==> src/rtl/branch_target_buffer.sv <==
// -----------------------------------------------------------------------------
// branch_target_buffer
//
// Direct-mapped branch target buffer with a 2-bit saturating direction
// counter per entry. Lookup is combinational and update is registered.
// Optional gshare indexing is built when the macro BTB_GSHARE_EN is defined.
// In that build the PC index bits are XORed with a global history register
// that records resolved branch directions.
//
// Parameters
//   ENTRIES     number of table entries (power of two, 4..256)
//
// Ports
//   clk         clock, all state changes on the rising edge
//   rst         asynchronous active-low reset
//   lookup_en   fetch presents a new PC this cycle
//   fetch_pc    fetch address to look up
//   pred        predict taken (combinational)
//   pred_addr   predicted target, zero when pred is low
//   upd_valid   resolved control-flow update presented this cycle
//   upd_pc      PC of the resolved instruction
//   upd_br      resolved instruction is a branch/jump
//   upd_taken   resolved direction
//   upd_target  resolved target address
//   hit_cnt     saturating count of cycles with pred high
// -----------------------------------------------------------------------------
module branch_target_buffer #(
    parameter int unsigned ENTRIES = 16
) (
    input  logic        clk,
    input  logic        rst,
    input  logic        lookup_en,
    input  logic [31:0] fetch_pc,
    output logic        pred,
    output logic [31:0] pred_addr,
    input  logic        upd_valid,
    input  logic [31:0] upd_pc,
    input  logic        upd_br,
    input  logic        upd_taken,
    input  logic [31:0] upd_target,
    output logic [15:0] hit_cnt
);

    localparam int unsigned IDX_W = $clog2(ENTRIES);
    localparam int unsigned TAG_W = 30 - IDX_W;

    // ------------------------------------------------------------------
    // Table storage. valid and ctr are reset; tag and target are only
    // meaningful behind a set valid bit, so they carry no reset.
    // Target bit 0 is always zero and is not stored.
    // ------------------------------------------------------------------
    logic [ENTRIES-1:0] valid_q, valid_d;
    logic [1:0]         ctr_q  [ENTRIES];
    logic [1:0]         ctr_d  [ENTRIES];
    logic [TAG_W-1:0]   tag_q  [ENTRIES];
    logic [30:0]        tgt_q  [ENTRIES];
    logic [15:0]        hit_cnt_q, hit_cnt_d;

    logic [IDX_W-1:0]   lk_idx;
    logic [IDX_W-1:0]   up_idx;
    logic [TAG_W-1:0]   lk_tag;
    logic [TAG_W-1:0]   up_tag;
    logic               lk_hit;
    logic               up_hit;
    logic               tag_we;
    logic               tgt_we;

    assign lk_tag = fetch_pc[31:IDX_W+2];
    assign up_tag = upd_pc[31:IDX_W+2];

    // ------------------------------------------------------------------
    // Index generation
    // ------------------------------------------------------------------
`ifdef BTB_GSHARE_EN
    logic [IDX_W-1:0] ghr_q, ghr_d;

    // The update that shifts the history still indexes with the
    // pre-shift value, so both indices use ghr_q.
    assign lk_idx = fetch_pc[IDX_W+1:2] ^ ghr_q;
    assign up_idx = upd_pc[IDX_W+1:2] ^ ghr_q;

    always_comb begin
        ghr_d = ghr_q;
        if (upd_valid && upd_br) begin
            ghr_d = {ghr_q[IDX_W-2:0], upd_taken};
        end
    end

    always_ff @(posedge clk or negedge rst) begin
        if (!rst) begin
            ghr_q <= '0;
        end else begin
            ghr_q <= ghr_d;
        end
    end
`else
    assign lk_idx = fetch_pc[IDX_W+1:2];
    assign up_idx = upd_pc[IDX_W+1:2];
`endif

    // ------------------------------------------------------------------
    // Lookup: purely combinational on current table contents, so a
    // same-cycle update at the same index is not visible until next cycle.
    // ------------------------------------------------------------------
    assign lk_hit    = valid_q[lk_idx] && (tag_q[lk_idx] == lk_tag);
    assign pred      = lookup_en && lk_hit && ctr_q[lk_idx][1];
    assign pred_addr = pred ? {tgt_q[lk_idx], 1'b0} : '0;

    // ------------------------------------------------------------------
    // Update decode
    // ------------------------------------------------------------------
    assign up_hit = valid_q[up_idx] && (tag_q[up_idx] == up_tag);

    always_comb begin
        valid_d = valid_q;
        ctr_d   = ctr_q;
        tag_we  = 1'b0;
        tgt_we  = 1'b0;
        if (upd_valid) begin
            if (up_hit) begin
                if (!upd_br) begin
                    // A non-branch aliasing onto this entry: drop it.
                    valid_d[up_idx] = 1'b0;
                end else if (upd_taken) begin
                    if (ctr_q[up_idx] != 2'b11) begin
                        ctr_d[up_idx] = ctr_q[up_idx] + 2'd1;
                    end
                    tgt_we = 1'b1;
                end else begin
                    if (ctr_q[up_idx] != 2'b00) begin
                        ctr_d[up_idx] = ctr_q[up_idx] - 2'd1;
                    end
                end
            end else if (upd_br && upd_taken) begin
                // Allocate on a taken miss, evicting whatever is there.
                valid_d[up_idx] = 1'b1;
                ctr_d[up_idx]   = 2'b10;
                tag_we          = 1'b1;
                tgt_we          = 1'b1;
            end
        end
    end

    always_ff @(posedge clk or negedge rst) begin
        if (!rst) begin
            valid_q <= '0;
            for (int unsigned i = 0; i < ENTRIES; i++) begin
                ctr_q[i] <= '0;
            end
        end else begin
            valid_q <= valid_d;
            ctr_q   <= ctr_d;
        end
    end

    always_ff @(posedge clk) begin
        if (tag_we) begin
            tag_q[up_idx] <= up_tag;
        end
        if (tgt_we) begin
            tgt_q[up_idx] <= upd_target[31:1];
        end
    end

    // ------------------------------------------------------------------
    // Prediction counter, saturating at all-ones
    // ------------------------------------------------------------------
    always_comb begin
        hit_cnt_d = hit_cnt_q;
        if (pred && (hit_cnt_q != '1)) begin
            hit_cnt_d = hit_cnt_q + 16'd1;
        end
    end

    always_ff @(posedge clk or negedge rst) begin
        if (!rst) begin
            hit_cnt_q <= '0;
        end else begin
            hit_cnt_q <= hit_cnt_d;
        end
    end

    assign hit_cnt = hit_cnt_q;

    // Word-aligned PCs: the byte-offset bits carry no information here.
    logic unused_bits;
    assign unused_bits = ^{fetch_pc[1:0], upd_pc[1:0], upd_target[0]};

endmodule

==> config.mk <==
export PLATFORM = ihp-sg13g2
export DESIGN_NAME = branch_target_buffer
export DESIGN_NICKNAME = d
export VERILOG_FILES = /design/src/rtl/branch_target_buffer.sv
export SDC_FILE = /design/constraint.sdc
export NUM_CORES = 1
export LEC_CHECK = 0
export BUFFER_PORTS_ARGS = -buffer_cell sg13g2_buf_2
export CAP_MARGIN = 10
export CELL_PAD_IN_SITES_DETAIL_PLACEMENT = 1
export CELL_PAD_IN_SITES_GLOBAL_PLACEMENT = 1
export CORE_AREA = 20 20 433 436
export CTS_CLUSTER_DIAMETER = 120
export DETAILED_ROUTE_END_ITERATION = 7
export DIE_AREA = 0 0 453 456
export GPL_TIMING_DRIVEN = 0
export PLACE_DENSITY_LB_ADDON = 0.1
export SLEW_MARGIN = 20
export SYNTH_ARGS = -nofsm -noshare
export SYNTH_HDL_FRONTEND = slang
export SYNTH_SLANG_ARGS = --single-unit
==> constraint.sdc <==
create_clock -name clk -period 2.5 [get_ports clk]
set_input_delay 0 -clock clk [delete_from_list [all_inputs] [get_ports clk]]
set_output_delay 0 -clock clk [all_outputs]
set_load 0.03 [all_outputs]
* Word-level counts from Yosys, hierarchy flattened
Memories as Yosys holds them, arrays and structs flattened. Cells that the tools add are included.
Storage, ports and cells: register bits after elaboration 64, memory bits (writable) 912, bits of input ports 102, logic and storage cells 94, memories kept 2
Memories:
- tgt_q | depth 16, bits a word 31, rd ports 1, clocked after memory_dff 0, wr ports 1, line 56 | logic [30:0] tgt_q [ENTRIES];
- tag_q | depth 16, bits a word 26, rd ports 2, clocked after memory_dff 0, wr ports 1, line 55 | logic [TAG_W-1:0] tag_q [ENTRIES];
Operators by class: add/subtract/negate cells 3, $lt $le $gt $ge 6, equality and inequality tests 8, muxes and demuxes 37, bitwise gates (word level) 8, reductions and logical operators 12
Operators by type and width (count):
- 2-to-1 mux 32 bit | 7
- bitwise mux 32 bit | 2
- == test 26 bit | 2
- 2-to-1 mux 16 bit | 3
- bitwise AND 16 bit | 2
- NOT 16 bit | 2
- OR 16 bit | 2
- adder 16 x 1 -> 16 bit (second input constant) | 1
- binary-select mux 2 bit (select 4 bit) | 2
- != test 16 bit (second input constant) | 1
- 2-to-1 mux 1 bit | 14
- greater-or-equal comparator 5 bit (second input constant) | 2
- < comparator 4 x 5 -> 1 bit (second input constant) | 2
- 2-to-1 mux 2 bit | 5
- NOT 4 -> 5 bit | 2
- binary-select mux 1 bit (select 4 bit) | 2
- demux 2 bit (select 4 bit) | 1
- logical AND 1 bit | 8
- != test 2 bit (second input constant) | 3
- != test 3 x 2 -> 1 bit (second input constant) | 2
- < comparator 5 x 1 -> 1 bit (second input constant) | 1
- AND reduction 5 bit | 1
- demux 1 bit (select 4 bit) | 1
- greater-or-equal comparator 4 x 1 -> 1 bit (second input constant) | 1
- other kinds (4) | 5

* Longest topological paths before layout
Gate-level depths: netlist (run 1).
depth in word-level cells 10, mapped depth 16

* Least setup slack after synthesis (run 1)
OpenSTA, ideal clock, no wires.
path type input-to-reg, start input port upd_pc[3], end memory tag_q[8][10] (netlist name), arrival 1.784 ns, data required time 2.378 ns, slack 0.594 ns, stages on the path 15, path through buf_16 -> buf_16 -> mux4_1 -> mux2_1 -> xor2_1 -> or4_1 -> a221oi_1 -> nand4_1 -> or2_1 -> buf_8 -> buf_16 -> nand2b_2 -> buf_16 -> buf_16 -> mux2_1
Between the ends: longest elaborated chain between the ends 7
RTL lines:
- from (decl) | line 37 | input logic [31:0] upd_pc,
- memory (16 x 26 bit) or binary-select mux 1 bit (select 4 bit) (tied branches)
- == test 26 bit or 2-to-1 mux 1 bit (tied branches) | line 112 | assign up_hit = valid_q[up_idx] && (tag_q[up_idx] == up_tag);
- logical AND 1 bit | line 112
- 2-to-1 mux 1 bit | line 120 | if (up_hit) begin
- 2-to-1 mux 1 bit | line 119 | if (upd_valid) begin
- 2-to-1 mux 1 bit | line 157 | if (tag_we) begin
- 2-to-1 mux 1 bit (not written as such) | line 158 | tag_q[up_idx] <= up_tag;
- to (decl) | line 55
Parallel ways exist; a longest one is shown, timed or not. The select of a mux whose other input is x is not followed.

* Final worst setup path (run 1)
start input port upd_pc[2], end memory tag_q[14][21] (netlist name)
The elaborated chain is that of the path after synthesis.

==> metrics.cfg, run 1 <==
[placed_design]
dpl_worst_slack_ns = -2.76
routabilityCongestion = 0.492
placed_cells_incl_taps = 4487
io_buffers = 78
place_hpwl_um = 179000

[detailed_routing]
route.metal4.wl_um = 18500
routed_wl_um = 256000
vias = 34300
drc_errors = 0
drt_pass1_iterations = 7
top_layer = Metal5
viasPerCell = 7.01
wl_metal2_um = 134000
route.metal3.wl_um = 103000
drt_first_iter_violations = 2726
antenna_left = 0
wl_per_cell_um = 52.2

[clock_network]
ctsLongestPathBuffers = 4
cts_root_buf = buf_16
cts-htree-levels = 5
cts_buffers = 171
clk_latency_ns = 0.42
cts.clk_slew.worst_paths_ns = 0.03
cts.sinks = 976
cts_tree = done

[synth]
ys_warn_count = 1
avgSynthCellArea_um2 = 28.6
yosysUniqueCellTypes = 39
syn-cell-area_um2 = 91400
netlist_instances = 3196
ys_seq_area_share_pct = 52.3
synth-seq-cells = 976

[setup_path]
end_kind = flop
crit_chain = buf_8, buf_2, buf_4, buf_4, buf_1, nor3_1, nor3_1, nand3_1, a221oi_1, nand4_1, or2_1, buf_8, buf_8, buf_16, buf_16, buf_1, nand2_2, buf_16, buf_16, buf_16, mux2_1
crit_slowest_cell = buf_1
crit_type = in2reg
cp_data_required_time_ns = 2.79
crit_path_start_kind = input port
path_buf_inv = 13
critPathMaxStageDelay_ns = 0.48
crit_arrival_ns = 3.31
path_delay_family = buffers and inverters
crit_top_cell = buf_16
critPathMaxFanout = 8

[die]
taps = 0
rows = 109
die_area_um2 = 207000
fp.dieW_um = 453
die_y_um = 456
core_area_um2 = 170000
initial_core_util_pct = 53.7
ioPinCount = 151

[global_route]
grtUsageTotal_pct = 15.0
antenna_found_initial = 3
grt_pass1_vias = 35100
grt_pass1_wl_um = 337000
grt_remaining_overflow = 0
grt_start_max_net_pins = 17

[final_layout]
areaGrowthSynthToFinish_pct = 29.0
fin_cells = 4897
filler_cell_count = 8314
layout_common_cells = 1035 x mux2_1, 952 x dfrbpq_1, 912 x tiehi
final_common_cell = mux2_1
fin_nets = 4995
drive_gt1_share_pct = 16.0
antenna_cells = 0

[timing]
fin_skew_ns = 0.0144
hold_violations = 0
rsz0062_at_grt = true
drv_slew = 0
finalCritPeriodShare_pct = 121
postLayoutSetupSlackWorst_ns = -0.522
fmax_mhz = 331
post-route-min-period_ns = 3.02
relSlewSlack_pct = 76.5
worst_pin_slew_ns = 0.589
setup_viol = 613
hold_ws_ns = 0.105
drv_fanout = 1

[power_and_ir_drop]
cellPowerDensity_nw_per_um2 = 381
total_power_mw = 44.9
p_leak_nw = 3910
vdd_drop_max_uv = 8460

[worst_hold_path]
hold_path.class = in2reg

[job]
drv_cap = 0

[outcome]
status = complete, but fails checks
violations = max-fanout violations, negative setup slack

## worst reg2reg max path: stages (launching register included)
cell and delay (ns):
dfrbpq_2 0.18, mux4_1 0.19, mux2_1 0.13, xnor2_1 0.30, nand4_1 0.25, buf_1 0.13, a221oi_1 0.25, nand4_1 0.22
or2_1 0.22, buf_8 0.12, buf_8 0.08, buf_16 0.07, buf_16 0.08, buf_1 0.07, nand2_2 0.07, buf_16 0.11
buf_16 0.08, buf_16 0.08, mux2_1 0.16
## Yosys cell counts
master | instances | area, um2
nor4_1 | 3 | 32.7
buf_2 | 48 | 435
and2_1 | 5 | 45.4
xor2_1 | 21 | 305
inv_1 | 23 | 125
buf_1 | 211 | 1530
nor2_1 | 29 | 210
nand3b_1 | 2 | 25.4
a21o_1 | 2 | 25.4
nor2b_1 | 37 | 336
tiehi | 1 | 7.26
buf_8 | 33 | 778
inv_2 | 1 | 7.26
and3_1 | 4 | 50.8
a21oi_2 | 1 | 14.5
buf_16 | 48 | 2180
nand2b_1 | 16 | 145
a22oi_1 | 7 | 75.9
dfrbpq_1 | 976 | 47800
nor4_2 | 13 | 283
buf_4 | 30 | 435
or3_1 | 1 | 12.7
nand4_1 | 17 | 185
tielo | 1 | 7.26
xnor2_1 | 47 | 682
and4_1 | 2 | 29.0
or2_1 | 2 | 18.1
nand3_1 | 40 | 363
mux4_1 | 398 | 15200
a221oi_1 | 6 | 87.1
nand2_1 | 65 | 472
nor2_2 | 1 | 10.9
mux2_1 | 1035 | 18800
nand2_2 | 10 | 109
o21ai_1 | 30 | 272
a21oi_1 | 8 | 72.6
nand2b_2 | 2 | 29.0
nor3_1 | 13 | 118
or4_1 | 7 | 102
## worst paths after layout
kind / startpoint / cells after the start / slack, ns / to
worst max-delay path: upd_pc[2] / 21 / -0.52 / tag_q[14][21]
worst min-delay path: upd_pc[27] / 3 / 0.10 / tag_q[15][21]
worst max register to register: tag_q[7][10] / 18 / -0.41 / tag_q[14][21]
worst min register to register: hit_cnt[6] / 1 / 0.29 / hit_cnt[6]
max in group asynchronous: rst / 5 / 1.58 / valid_q[10]
min in group asynchronous: rst / 3 / 0.29 / ctr_q[8]
## layout make-up
class / instances / area, um2 / share of cell area (%)
clock buffers: 177 / 8030 / 6.81
plain buffers: 355 / 5140 / 4.36
flip-flops and latches: 976 / 47900 / 40.6
inverters: 24 / 142 / 0.120
repair buffers: 628 / 11800 / 10.0
multi-input cells: 1824 / 38200 / 32.4
tie cells: 913 / 6630 / 5.62
## flip-flops by register name (all words and copies together), names as in the netlist
name,count
tgt_q,496
tag_q,416
ctr_q,32
hit_cnt,16
valid_q,16
## stage by stage
step                      utilization [%]  setup TNS (ns)  area (um2)
after floorplan                         -               0       98000
after global placement               58.0          -68.48       98700
after detailed placement             59.3        -1714.25      101000
after CTS                            67.5          -45.43      115000
after global routing                 69.3         -204.32      118000
final                                69.3         -209.50      118000
## routing by layer
layer | track usage, % | vias up
Metal4 | 1.69 | 25
Metal2 | 37.2 | 17200
Metal1 | - | 15700
Metal3 | 22.5 | 1389
Metal5 | 0.0346 | -
## what timing repair did
action,in CTS,in global routing
setup buffers,122,128
gates cloned,0,0
pin swaps,39,43
hold buffers,56,0
resized for setup,531,298
endpoints found under the hold margin,405,0
endpoints found under the setup margin,1008,657
## kinds of logic after synthesis
family                 Yosys count  share of synthesized area [%]
flip-flops                     976                           52.3
AO/OA/AOI/OAI                   54                          0.599
buffers and inverters          394                           6.01
multiplexers                  1433                           37.1
XOR/XNOR                        68                           1.08
AND/OR/NAND/NOR                269                           2.82
other                            2                         0.0159
## power breakdown
part	switching [mW]	internal [mW]	total (mW)
combinational	1.93	2.67	4.59
sequential	0.975	23.8	24.8
clock	5.18	10.3	15.5
total	8.08	36.8	44.9
No activity file was read; power rests on OpenSTA's default activity.
==> inputs of run 2 (changes only) <==
CORE_AREA = 20 20 332 569   (was 20 20 433 436)
DIE_AREA = 0 0 352 589   (was 0 0 453 456)
==> run 2 against run 1 <==
The flow still finishes with violations (max-fanout violations, negative setup slack). Non-clock buffer count is 61 higher. Routed wire length up 9.0%. Sequential cell count unchanged. Global-route usage grew 1.2 points. Critical path type unchanged. Clock power is essentially flat. Die area rose by 0.37%. Register-to-register slack got worse by 0.15 ns. Clock skew increased by 0.0039 ns. Combinational power is 3% higher. Total power increased by 0.52%. Sequential power about the same. Core utilization is 1.1 points higher.
==> metrics.cfg, run 2 (same netlist as run 1, synthesis figures left out) <==
[timing]
fmax_mhz = 313  ; was 331 MHz
fin_skew_ns = 0.0183  ; was 0.0144 ns
hold_violations = 0  ; unchanged
relSlewSlack_pct = 75.9  ; was 76.5%
postLayoutSetupSlackWorst_ns = -0.693  ; was -0.522 ns
post-route-min-period_ns = 3.19  ; was 3.02 ns
worst_pin_slew_ns = 0.604  ; was 0.589 ns
finalCritPeriodShare_pct = 128  ; was 121%
rsz0062_at_grt = true  ; unchanged
setup_viol = 775  ; was 613
drv_slew = 0  ; unchanged
drv_fanout = 1  ; unchanged

[placed_design]
routabilityCongestion = 0.495  ; was 0.492
dpl_worst_slack_ns = -2.95  ; was -2.76 ns
place_hpwl_um = 196000  ; was 179000 um
io_buffers = 78  ; unchanged
placed_area_um2 = 101000  ; about the same

[outcome]
status = complete, but fails checks  ; unchanged
violations = max-fanout violations, negative setup slack  ; unchanged

[setup_path]
path_delay_family = buffers and inverters  ; unchanged
crit_type = in2reg  ; unchanged
crit_start = upd_pc[2]  ; unchanged
crit_slowest_cell = buf_2  ; was buf_1
crit_arrival_ns = 3.49  ; was 3.31 ns
critPathMaxStageDelay_ns = 0.29  ; was 0.48 ns
r2r-start = tag_q[3][10]  ; was tag_q[7][10]
end_kind = flop  ; unchanged
cp_data_required_time_ns = 2.80  ; was 2.79 ns
crit_chain = buf_8, buf_2, inv_2, buf_4, buf_2, mux4_1, buf_2, a22oi_1, o21ai_1, a221oi_1, nand4_1, or2_1, buf_8, buf_16, buf_8, buf_8, buf_8, nand2b_2, buf_16, buf_16, buf_16, buf_16, buf_16, mux2_1  ; was buf_8, buf_2, buf_4, buf_4, buf_1, nor3_1, nor3_1, nand3_1, a221oi_1, nand4_1, or2_1, buf_8, buf_8, buf_16, buf_16, buf_1, nand2_2, buf_16, buf_16, buf_16, mux2_1
path_buf_inv = 16  ; was 13
critPathMaxFanout = 8  ; unchanged
crit_path_start_kind = input port  ; unchanged
crit_top_cell = buf_16  ; unchanged

[power_and_ir_drop]
vdd_drop_max_uv = 8650  ; was 8460 uV
p_leak_nw = 3810  ; was 3910 nW
cellPowerDensity_nw_per_um2 = 378  ; was 381 nW/um2

[detailed_routing]
wl_per_cell_um = 56.2  ; was 52.2 um
drc_errors = 0  ; unchanged
drt_first_iter_violations = 3628  ; was 2726
vias = 36400  ; was 34300
viasPerCell = 7.33  ; was 7.01
drt_pass1_iterations = 5  ; was 7
antenna_left = 0  ; unchanged
routed_wl_um = 279000  ; was 256000 um

[die]
die_area_um2 = 207000  ; about the same
die_y_um = 589  ; was 456 um
initial_core_util_pct = 53.9  ; was 53.7%
fp.dieW_um = 352  ; was 453 um
rows = 144  ; was 109
ioPinCount = 151  ; unchanged
taps = 0  ; unchanged
core_area_um2 = 170000  ; about the same

[global_route]
grt_start_max_net_pins = 17  ; unchanged
grt_pass1_wl_um = 356000  ; was 337000 um
antenna_found_initial = 9  ; was 3
grt_remaining_overflow = 0  ; unchanged
grtUsageTotal_pct = 16.2  ; was 15.0%
grt_pass1_vias = 35400  ; was 35100

[worst_hold_path]
min_from = upd_pc[31]  ; was upd_pc[27]
hold_path.class = in2reg  ; unchanged

[job]
drv_cap = 0  ; unchanged

[final_layout]
utilization_pct = 70.3  ; was 69.3%
drive_gt1_share_pct = 15.4  ; was 16.0%
final_common_cell = mux2_1  ; unchanged
largest_register_ffs = 496  ; unchanged
top_register = tgt_q  ; unchanged
fin_nets = 5056  ; was 4995
reg_top3 = tgt_q x496, tag_q x416, ctr_q x32  ; unchanged
areaGrowthSynthToFinish_pct = 30.5  ; was 29.0%
filler_cell_count = 8210  ; was 8314
design_area_um2 = 119000  ; was 118000 um2
layout_common_cells = 1035 x mux2_1, 964 x dfrbpq_1, 912 x tiehi  ; was 1035 x mux2_1, 952 x dfrbpq_1, 912 x tiehi

[clock_network]
cts.sinks = 976  ; unchanged
cts_tree = done  ; unchanged
clk_latency_ns = 0.42  ; about the same
ctsLongestPathBuffers = 4  ; unchanged
cts.clk_slew.worst_paths_ns = 0.03  ; about the same
cts_buffers = 171  ; unchanged
cts-htree-levels = 5  ; unchanged
cts_root_buf = buf_16  ; unchanged

==> run 2: worst reg2reg max path: stages, from the launching register on <==
cell and delay (ns):
dfrbpq_2 0.20, mux4_1 0.19, mux2_1 0.13, xnor2_1 0.39, nand4_1 0.20, buf_2 0.13, buf_1 0.07, a221oi_1 0.23
nand4_1 0.20, or2_1 0.19, buf_8 0.11, buf_16 0.08, buf_8 0.07, buf_8 0.07, buf_8 0.07, nand2b_2 0.09
buf_16 0.12, buf_16 0.07, buf_16 0.07, buf_16 0.06, buf_16 0.06, mux2_1 0.15
==> run 2: layout make-up <==
type                    instances  area [um2]  area share [%]
diodes                          1        5.44         0.00456
plain buffers                 342        4560            3.83
clock buffers                 177        8030            6.73
inverters                      24         138           0.116
multi-input cells            1824       38200            32.1
flip-flops and latches        976       47800            40.1
tie cells                     913        6630            5.56
repair buffers                702       13800            11.6
==> run 2: repair_timing <==
action | CTS | global route
setup endpoints to repair | 1008 | 748
pin swaps | 35 | 26
gates resized for setup | 560 | 247
endpoints found under the hold margin | 413 | 0
hold buffers | 58 | 0
setup buffers | 139 | 175
==> run 2: final timing paths <==
check	end	slack, ns	cells after the start
hold reg to reg	hit_cnt[2]	0.29	1
setup reg to reg	tag_q[12][18]	-0.56	21
hold / removal	tag_q[5][25]	0.16	3
max in group asynchronous	ctr_q[19]	1.51	5
min in group asynchronous	hit_cnt[15]	0.33	3
setup / recovery	tag_q[12][18]	-0.69	24
==> run 2: layer usage <==
layer | wire (um) | part of all wire, % | up-vias | GRT usage (%)
Metal1 | - | - | 15900 | -
Metal2 | 149000 | 53 | 18300 | 43.0
Metal3 | 92100 | 33 | 2130 | 19.4
Metal4 | 37300 | 13 | 58 | 5.30
Metal5 | 297 | 0.11 | - | 0
==> run 2: metrics by stage <==
| stage | hold WS (ns) | total power [mW] | instances | TNS, ns |
|---|---|---|---|---|
| finish | 0.160 | 45.1 | 4959 | -334.09 |
| global route | 0.0644 | 46.0 | 4958 | -357.15 |
| CTS | 0.0188 | 44.6 | 4846 | -127.74 |
| detailed placement | 0.217 | 29.2 | 4486 | -1991.61 |
| global placement | 0.275 | 28.9 | 4185 | -113.44 |
| floorplan | 0.0970 | 27.7 | 4107 | 0 |
==> run 2: report_power, final <==
part / total, mW / switching, mW / internal [mW]
registers: 24.8 / 1.00 / 23.8
clock network: 15.5 / 5.24 / 10.3
logic: 4.75 / 2.06 / 2.69
